$ cat src/rtl/contour_pkg.sv
// Shared definitions for the contour bin reader slice.
// Holds the image geometry, bus widths, the per-bin statistics record
// and the reader state encoding. These are used by the reader top level
// and by the per-bin accumulator.
package contour_pkg;

  localparam int WIDTH        = 640;
  localparam int HEIGHT       = 480;
  localparam int READ_LATENCY = 2;
  localparam int NUM_BINS     = 7;

  localparam int ADDR_W = 19;
  localparam int BIN_W  = 3;
  localparam int X_W    = 10;
  localparam int Y_W    = 9;

  // Statistics gathered for one bin label during a scan.
  typedef struct packed {
    logic [ADDR_W-1:0] count;
    logic [X_W-1:0]    x_min;
    logic [X_W-1:0]    x_max;
    logic [Y_W-1:0]    y_min;
    logic [Y_W-1:0]    y_max;
  } bin_stats_t;

  // Minimums start at all-ones so the first hit always replaces them.
  localparam bin_stats_t STATS_INIT = '{
    count: '0,
    x_min: '1,
    x_max: '0,
    y_min: '1,
    y_max: '0
  };

  typedef enum logic [2:0] {
    ST_IDLE,
    ST_SCAN,
    ST_DRAIN,
    ST_EMIT,
    ST_DONE
  } state_t;

endpackage

$ cat src/rtl/contour_bin_reader_bin_stats_accum.sv
// Per-bin statistics accumulator.
// Ports:
//   clk, reset : clock and synchronous active-high reset
//   clear      : restarts the statistics for a new scan
//   hit        : the current returned pixel belongs to this bin
//   x, y       : coordinates of the current returned pixel
//   stats      : pixel count (saturating) and bounding box of the bin
module bin_stats_accum
  import contour_pkg::*;
(
  input  logic           clk,
  input  logic           reset,
  input  logic           clear,
  input  logic           hit,
  input  logic [X_W-1:0] x,
  input  logic [Y_W-1:0] y,
  output bin_stats_t     stats
);

  // Count saturates rather than wrapping so an oversize image can never
  // report a small, misleading count.
  always_ff @(posedge clk) begin
    if (reset || clear) begin
      stats <= STATS_INIT;
    end else if (hit) begin
      if (stats.count != '1) begin
        stats.count <= stats.count + ADDR_W'(1);
      end
      if (x < stats.x_min) stats.x_min <= x;
      if (x > stats.x_max) stats.x_max <= x;
      if (y < stats.y_min) stats.y_min <= y;
      if (y > stats.y_max) stats.y_max <= y;
    end
  end

endmodule

$ cat src/rtl/contour_bin_reader.sv
// Contour bin reader: raster-scans the 3-bit bin BRAM once, gathers
// per-bin pixel count and bounding box, then streams one record per bin
// (labels 1..NUM_BINS, empty bins included) over a valid/ready handshake.
// Ports:
//   clk, reset      : clock and synchronous active-high reset
//   start           : pulse, begins a scan from IDLE or DONE
//   busy, done      : scan/emit in progress, results all delivered
//   edge_addr_read  : row-major BRAM read address
//   bram_read       : BRAM data, READ_LATENCY cycles after the address
//   bin_valid/ready : record handshake
//   bin_id ... bin_y_max : record fields; empty bins report all zeros
module contour_bin_reader
  import contour_pkg::*;
#(
  parameter int WIDTH        = contour_pkg::WIDTH,
  parameter int HEIGHT       = contour_pkg::HEIGHT,
  parameter int READ_LATENCY = contour_pkg::READ_LATENCY,
  parameter int NUM_BINS     = contour_pkg::NUM_BINS
) (
  input  logic              clk,
  input  logic              reset,
  input  logic              start,
  output logic              busy,
  output logic              done,
  output logic [ADDR_W-1:0] edge_addr_read,
  input  logic [BIN_W-1:0]  bram_read,
  output logic              bin_valid,
  input  logic              bin_ready,
  output logic [BIN_W-1:0]  bin_id,
  output logic              bin_present,
  output logic [ADDR_W-1:0] bin_count,
  output logic [X_W-1:0]    bin_x_min,
  output logic [X_W-1:0]    bin_x_max,
  output logic [Y_W-1:0]    bin_y_min,
  output logic [Y_W-1:0]    bin_y_max
);

  localparam logic [ADDR_W-1:0] LAST_ADDR  = ADDR_W'(WIDTH * HEIGHT - 1);
  localparam logic [X_W-1:0]    LAST_X     = X_W'(WIDTH - 1);
  localparam logic [BIN_W-1:0]  LAST_BIN   = BIN_W'(NUM_BINS);
  localparam logic [3:0]        DRAIN_LAST = 4'(READ_LATENCY - 1);

  state_t              state;
  state_t              state_next;
  logic                accept_start;
  logic [X_W-1:0]      x_cnt;
  logic [Y_W-1:0]      y_cnt;
  logic [3:0]          drain_cnt;
  logic [BIN_W-1:0]    emit_idx;

  logic [READ_LATENCY-1:0] vld_pipe;
  logic [X_W-1:0]          x_pipe [READ_LATENCY];
  logic [Y_W-1:0]          y_pipe [READ_LATENCY];

  bin_stats_t stats [1:NUM_BINS];
  bin_stats_t sel;

  // A start is only honoured when no scan is in flight.
  assign accept_start = start && ((state == ST_IDLE) || (state == ST_DONE));

  always_ff @(posedge clk) begin
    if (reset) state <= ST_IDLE;
    else       state <= state_next;
  end

  always_comb begin
    state_next = state;
    unique case (state)
      ST_IDLE, ST_DONE: if (accept_start) state_next = ST_SCAN;
      ST_SCAN:          if (edge_addr_read == LAST_ADDR) state_next = ST_DRAIN;
      ST_DRAIN:         if (drain_cnt == DRAIN_LAST) state_next = ST_EMIT;
      ST_EMIT:          if (bin_ready && (emit_idx == LAST_BIN)) state_next = ST_DONE;
      default:          state_next = ST_IDLE;
    endcase
  end

  // Address and coordinate generation. The address is held on the last
  // pixel through DRAIN; drain_cnt and emit_idx are primed while scanning
  // so they are ready the moment their state is entered.
  always_ff @(posedge clk) begin
    if (reset) begin
      edge_addr_read <= '0;
      x_cnt          <= '0;
      y_cnt          <= '0;
      drain_cnt      <= '0;
      emit_idx       <= BIN_W'(1);
    end else begin
      unique case (state)
        ST_IDLE, ST_DONE: begin
          if (accept_start) begin
            edge_addr_read <= '0;
            x_cnt          <= '0;
            y_cnt          <= '0;
          end
        end
        ST_SCAN: begin
          drain_cnt <= '0;
          emit_idx  <= BIN_W'(1);
          if (edge_addr_read != LAST_ADDR) begin
            edge_addr_read <= edge_addr_read + ADDR_W'(1);
            if (x_cnt == LAST_X) begin
              x_cnt <= '0;
              y_cnt <= y_cnt + Y_W'(1);
            end else begin
              x_cnt <= x_cnt + X_W'(1);
            end
          end
        end
        ST_DRAIN: drain_cnt <= drain_cnt + 4'(1);
        ST_EMIT: begin
          if (bin_ready && (emit_idx != LAST_BIN)) emit_idx <= emit_idx + BIN_W'(1);
        end
        default: ;
      endcase
    end
  end

  // Coordinate delay line: the tail entry lines up with the BRAM word
  // returning this cycle. Only the valid flags need clearing on reset.
  always_ff @(posedge clk) begin
    if (reset) begin
      vld_pipe <= '0;
    end else begin
      vld_pipe[0] <= (state == ST_SCAN);
      for (int i = 1; i < READ_LATENCY; i++) vld_pipe[i] <= vld_pipe[i-1];
    end
    x_pipe[0] <= x_cnt;
    y_pipe[0] <= y_cnt;
    for (int i = 1; i < READ_LATENCY; i++) begin
      x_pipe[i] <= x_pipe[i-1];
      y_pipe[i] <= y_pipe[i-1];
    end
  end

  for (genvar g = 1; g <= NUM_BINS; g++) begin : g_bin
    bin_stats_accum u_accum (
      .clk   (clk),
      .reset (reset),
      .clear (accept_start),
      .hit   (vld_pipe[READ_LATENCY-1] && (bram_read == BIN_W'(g))),
      .x     (x_pipe[READ_LATENCY-1]),
      .y     (y_pipe[READ_LATENCY-1]),
      .stats (stats[g])
    );
  end

  // Status and record mux. Outside EMIT every record field reads zero, and
  // an empty bin reports zero bounds rather than its all-ones minimums.
  always_comb begin
    sel         = '0;
    busy        = (state == ST_SCAN) || (state == ST_DRAIN) || (state == ST_EMIT);
    done        = (state == ST_DONE);
    bin_valid   = 1'b0;
    bin_id      = '0;
    bin_present = 1'b0;
    bin_count   = '0;
    bin_x_min   = '0;
    bin_x_max   = '0;
    bin_y_min   = '0;
    bin_y_max   = '0;
    for (int i = 1; i <= NUM_BINS; i++) begin
      if (emit_idx == BIN_W'(i)) sel = stats[i];
    end
    if (state == ST_EMIT) begin
      bin_valid = 1'b1;
      bin_id    = emit_idx;
      if (sel.count != '0) begin
        bin_present = 1'b1;
        bin_count   = sel.count;
        bin_x_min   = sel.x_min;
        bin_x_max   = sel.x_max;
        bin_y_min   = sel.y_min;
        bin_y_max   = sel.y_max;
      end
    end
  end

endmodule

$ cat config.mk
export PLATFORM = ihp-sg13g2
export DESIGN_NAME = contour_bin_reader
export DESIGN_NICKNAME = d
export VERILOG_FILES = /design/src/rtl/contour_pkg.sv /design/src/rtl/contour_bin_reader_bin_stats_accum.sv /design/src/rtl/contour_bin_reader.sv
export SDC_FILE = /design/constraint.sdc
export NUM_CORES = 1
export LEC_CHECK = 0
export BUFFER_PORTS_ARGS = -buffer_cell sg13g2_buf_2
export CAP_MARGIN = 10
export CELL_PAD_IN_SITES_DETAIL_PLACEMENT = 2
export CELL_PAD_IN_SITES_GLOBAL_PLACEMENT = 2
export CORE_MARGIN = 30
export CORE_UTILIZATION = 40
export CTS_CLUSTER_SIZE = 8
export DETAILED_ROUTE_END_ITERATION = 8
export PLACE_DENSITY = 0.81
export SYNTH_ARGS = -nofsm -noshare
export SYNTH_HDL_FRONTEND = slang
export SYNTH_HIERARCHICAL = 1
export SYNTH_SLANG_ARGS = --single-unit
$ cat constraint.sdc
create_clock -name clk -period 1.7 [get_ports clk]
set_input_delay 0.17 -clock clk [delete_from_list [all_inputs] [get_ports clk]]
set_output_delay 0.17 -clock clk [all_outputs]
set_load 0.01 [all_outputs]
==> results.txt, run 1 <==
status - finished, violations left
failing checks - fanout limit, setup timing
number of inserted diodes - 0
Synth area leaders - dfrbpq_1 (43%), a21oi_1 (5.3%), o21ai_1 (5.0%)
total track usage - 0.1206
Die H - 433.1 um
Num Clock Sinks - 487
CP arrival - 2370 ps
Final WS setup - -843.2 ps
DRT Wirelength - 185.8 mm
Cells after Synth - 3686
n_taps - 0
core box area - 0.1380 mm^2
CP max stage cell - a221oi_1
largest net degree at the start of global routing - 17
peak supply drop - 12440 uV
element type at the critical path start - flip-flop
slowest stage delay, CP - 280 ps
post-place setup slack - -567.7 ps
fmax - 393.2 MHz
max_slew headroom - 0.7998
Detail Placement HPWL - 142.6 mm
clk root buf - buf_16
Die W - 433.1 um
Placed Cells - 4775
Vias - 31959
P&R area growth vs syn - 25.70%
worst hold path type - in2reg
synthesis-stage register bit count - 487
Worst Hold Depth - 4
Worst Clk Skew - 16.00 ps
CTS Hold Buffers Added - 0
Skew-Pair Late Insertion Delay - 340 ps
Routed WL per cell - 37.91 um
R2R depth - 8
Reg clk slew, reported paths - 30 ps
fin cells - 4901
# fillers - 8929
Syn. warnings - 10
# IOs - 90
drt via density - 6.521
RD Place Congestion - 0.5863
drt pass-1 iters - 5
CP required - 1530 ps
clk buf depth - 3
grt total ovfl - 0
Max-Cap Viols - 0
crit path max fanout - 8
Synth top area share - 0.4286
Final ANT Viol Nets - 0
Slew Limit Fails - 0
Netlist cell types - 38
Mapped Area - 0.05567 mm^2
initial antenna violation count - 0
global-route wire length before repair - 261.1 mm
number of global-route vias before repair - 32601
Crit Path Class - reg2out
Pwr Density - 408.9 mW/mm^2
crit end category - primary output
initial core utilization - 0.4035
full die area - 0.1875 mm^2
Row Count - 98
CTS tree - done
max-fanout violation count - 1
Inserted Clock Buffers - 78
RSZ-0062 raised after global routing - yes
average size of a mapped cell - 15.10 um^2
H-tree depth - 4
Seq/Total Area, Yosys - 0.4286
proportion of layout cells with a drive suffix above 1 - 0.1185
Port Buffer Count - 89
Cell Chain, Critical Path - buf_8, buf_16, mux2_1, mux2_1, a221oi_1, nand3_1, nor4_2, buf_8, buf_1, a221oi_1, buf_4, buf_2
Post-route DRC - 0
# setup viols final - 49
P_leak - 4534 nW
ratio of final minimum period to clock period - 1.496
Least-Margin Pin Slew - 502.0 ps
Tmin final - 2543 ps
nets@finish - 4906
Iter 0 DRT Violations - 2256
cell accounting for the most synthesized area - dfrbpq_1
Fin. Hold Viols - 0
## flip-flops by register name, summed over array words and instances (netlist names)
signal,cells
x_pipe,20
drain_cnt,4
y_pipe,18
state,3
x_cnt,10
y_cnt,9
edge_addr_read,19
emit_idx,3
vld_pipe,2
g_bin.u_accum/stats,399
## cell type report
class / instances / area (um^2) / area share
Sequential cell: 487 / 23880 / 0.3413
Clock inverter: 1 / 5.443 / 0.00007779
Multi-Input combinational cell: 2803 / 29030 / 0.4149
Tie cell: 487 / 3534 / 0.05051
Inverter: 180 / 1014 / 0.01449
Clock buffer: 81 / 3674 / 0.05251
Timing Repair Buffer: 862 / 8833 / 0.1262
## critical path: cells and delay by family, from the launching register on
kind / cells / cell delay (ps)
buffers and inverters: 6 / 640
DFF: 1 / 210
muxes: 2 / 360
AOI/OAI and AO/OA: 2 / 400
and+or+nand+nor: 2 / 410
## synth_stat cells (all sizes together)
| cell type | count |
|---|---|
| nand3 | 209 |
| and3 | 36 |
| mux4 | 26 |
| dfrbpq | 487 |
| xor2 | 85 |
| a22oi | 106 |
| nor2b | 120 |
| nor2 | 352 |
| or3 | 4 |
| mux2 | 151 |
| and2 | 84 |
| or4 | 13 |
| tiehi | 8 |
| and4 | 36 |
| a21o | 40 |
| xnor2 | 40 |
| buf | 208 |
| nor3 | 87 |
| nand3b | 36 |
| nand4 | 70 |
| nand2 | 273 |
| nand2b | 260 |
| inv | 180 |
| or2 | 32 |
| o21ai | 304 |
| nor4 | 7 |
| a221oi | 106 |
| a21oi | 326 |
## timing repair
item	in CTS	in global routing
resized for setup	57	120
setup endpoints to repair	84	243
pin swaps	39	60
setup buffers	27	35
## logic make-up (layout without fill, tap and decap cells)
logic type / after synthesis / in the layout / share of synthesized area
simple gates: 1619 / 1619 / 0.2587
compound gates: 882 / 882 / 0.1601
flops: 487 / 487 / 0.4286
buf+inv: 388 / 1124 / 0.05192
mux: 177 / 177 / 0.06701
xor+xnor: 125 / 125 / 0.03259
other cells: 8 / 487 / 0.001043
## stage by stage
step	TNS, ps	util	hold WS [ps]	power (mW)	instance area, um^2
floorplan	0	-	183.6	16.77	59150
global placement	-19670	0.4710	184.4	17.72	64990
detailed placement	-20420	0.4710	185.3	17.78	64990
CTS	-27180	0.5021	23.90	28.50	69280
global route	-40340	0.5071	46.75	29.35	69980
finish	-31670	0.5071	107.6	28.61	69980
## metal layers
metal | wire [um] | vias to the layer above | global-route usage | part of all wire
Metal1 | - | 15321 | - | -
Metal2 | 99290 | 15518 | 0.3106 | 0.53
Metal3 | 73220 | 1106 | 0.1750 | 0.39
Metal4 | 13040 | 14 | 0.01115 | 0.070
Metal5 | 264 | - | 0 | 0.0014
## worst paths after layout
kind | start | end | slack [ps]
setup / recovery | emit_idx[2] | bin_x_min[8] | -840
hold / removal | start | state[2] | 110
setup reg to reg | g_bin[7].u_accum/stats[38] | g_bin[7].u_accum/stats[53] | -110
hold reg to reg | x_pipe[0][4] | x_pipe[0][14] | 190
## power breakdown
group          switching, mW  total, mW  internal [mW]
logic                   1.62       2.60          0.987
registers             0.0810       15.3           15.2
clock network           3.78       10.7           6.93
total                   5.48       28.6           23.1
## layout by cell type, fill, tap and decap left out, drive strengths merged, types with 13 or more instances in the layout
cell / count
a21o: 40
a21oi: 326
a221oi: 106
a22oi: 106
and2: 84
and3: 36
and4: 36
buf: 943
dfrbpq: 487
inv: 181
mux2: 151
mux4: 26
nand2: 273
nand2b: 260
nand3: 209
nand3b: 36
nand4: 70
nor2: 352
nor2b: 120
nor3: 87
o21ai: 304
or2: 32
or4: 13
tiehi: 487
xnor2: 40
xor2: 85
Power figures use the tool's default switching activity.
==> run 2: changes to the inputs <==
Settings changed: RECOVER_POWER from default to 25.
==> run 2 against run 1 <==
The run still ends with fanout limit, setup timing unresolved. Clock power hardly changed. Via count is 0.33% higher. Global-route usage stayed put. Critical path depth stayed put. Cell count stayed put. Non-clock buffer count stayed put. Worst hold slack hardly changed. Sequential cell count stayed put. Count of clock-buffer cells in the layout stayed put. Fmax hardly changed. Worst setup slack better by 1.8 ps. First-iteration DRC count is 1.4% higher.
==> results.txt, run 2 (synthesis gave the netlist of run 1 again) <==
P_leak - 4534 nW
full die area - 0.1875 mm^2
grt total ovfl - 0
number of inserted diodes - 0
CTS Hold Buffers Added - 0
R2R depth - 8
Post-route DRC - 0
Least-Margin Pin Slew - 499.4 ps
Port Buffer Count - 89
# setup viols final - 48
Final WS setup - -841.4 ps
WL Metal2 - 98.74 mm
element type at the critical path start - flip-flop
area of placed instances - 0.06499 mm^2
drt via density - 6.543
Top Layer Used - Metal5
fin cells - 4901
n_taps - 0
RD Place Congestion - 0.5863
worst hold path type - in2reg
drt pass-1 iters - 5
initial core utilization - 0.4035
Routed WL per cell - 37.91 um
CP required - 1530 ps
CTS tree - done
Die W - 433.1 um
max FFs per register - 399
Placed Cells - 4775
largest net degree at the start of global routing - 17
core box area - 0.1380 mm^2
CP max stage cell - a221oi_1
Fin. Hold Viols - 0
max_slew headroom - 0.8008
Inserted Clock Buffers - 78
WL Metal4 - 13.59 mm
slowest stage delay, CP - 280 ps
ratio of final minimum period to clock period - 1.495
total track usage - 0.1206
Tmin final - 2541 ps
proportion of layout cells with a drive suffix above 1 - 0.1120
# IOs - 90
global-route wire length before repair - 261.1 mm
Metal3 wire length - 73.07 mm
number of global-route vias before repair - 32601
status - finished, violations left
most frequent cells in the layout - buf_1 (501), tiehi (487), dfrbpq_1 (474)
Num Clock Sinks - 487
commonest non-fill, non-tap cell in the layout - buf_1
DRT Wirelength - 185.8 mm
initial antenna violation count - 0
Final ANT Viol Nets - 0
Design Area, Final - 0.06990 mm^2
CP arrival - 2370 ps
Pwr Density - 409.1 mW/mm^2
crit end category - primary output
reg2reg setup slack - -90 ps
crit path buf inv count - 6
Detail Placement HPWL - 142.6 mm
peak supply drop - 12480 uV
H-tree depth - 4
Cell Chain, Critical Path - buf_8, buf_16, mux2_1, mux2_1, a221oi_1, nand3_1, nor4_2, buf_8, buf_1, a221oi_1, buf_4, buf_2
P&R area growth vs syn - 25.57%
Largest Register - g_bin.u_accum/stats
Slew Limit Fails - 0
Worst Clk Skew - 14.57 ps
Row Count - 98
Crit Path Class - reg2out
clk buf depth - 3
Iter 0 DRT Violations - 2287
Die H - 433.1 um
nets@finish - 4906
max-fanout violation count - 1
Worst Hold Depth - 4
Vias - 32066
CP top delay family - buffers and inverters
Reg clk slew, reported paths - 30 ps
failing checks - fanout limit, setup timing
clk root buf - buf_16
Max-Cap Viols - 0
Largest regs - g_bin.u_accum/stats (399), x_pipe (20), edge_addr_read (19)
RSZ-0062 raised after global routing - yes
crit path max fanout - 8
critical path depth in cells - 12
Skew-Pair Late Insertion Delay - 340 ps
Power Total - 28.60 mW
fmax - 393.5 MHz
Util after Layout - 0.5066
==> run 2: worst min-delay path, cell delays in order <==
cell and delay [ps]:
buf_2 60, nor3_1 50, nand2_1 50, a21oi_1 60
==> run 2: layer usage <==
metal   GRT usage  up-vias
Metal3     0.1750     1181
Metal2     0.3106    15539
Metal4    0.01115       26
Metal5          0        -
Metal1          -    15320
==> run 2: power by group <==
group	switching, mW	internal, mW
clock	3.78	6.93
sequential	0.0811	15.2
combinational	1.61	0.972
==> run 2: path summary, 6_finish.rpt <==
check                                                 from                          to
worst max register to register  g_bin[7].u_accum/stats[38]  g_bin[7].u_accum/stats[53]
worst max-delay path                           emit_idx[2]                bin_x_min[8]
worst min-delay path                                 start                    state[2]
worst min register to register                x_pipe[0][4]               x_pipe[0][14]
==> run 2: area by class of cell <==
class / count / area (um^2)
fillers: 8941 / 68080
tie cells: 487 / 3534
clock buffers: 81 / 3674
inverters: 180 / 1014
flip-flops and latches: 487 / 23880
multi-input cells: 2803 / 29030
clock inverters: 1 / 5.443
repair buffers: 862 / 8762
==> run 2: timing repair <==
item | CTS | global route
setup buffers | 27 | 35
gates resized for setup | 57 | 120
pin swaps | 39 | 60
endpoints found under the setup margin | 84 | 243
==> run 2: through the flow <==
stage | setup WS [ps] | hold slack, ps | setup TNS [ps]
2_1_floorplan | 116.8 | 183.6 | 0
3_3_place_gp | -540.3 | 184.4 | -19670
3_5_place_dp | -567.7 | 185.3 | -20420
4_1_cts | -721.4 | 23.90 | -27180
5_1_grt | -984.4 | 46.77 | -44860
6_report | -841.4 | 107.5 | -31740
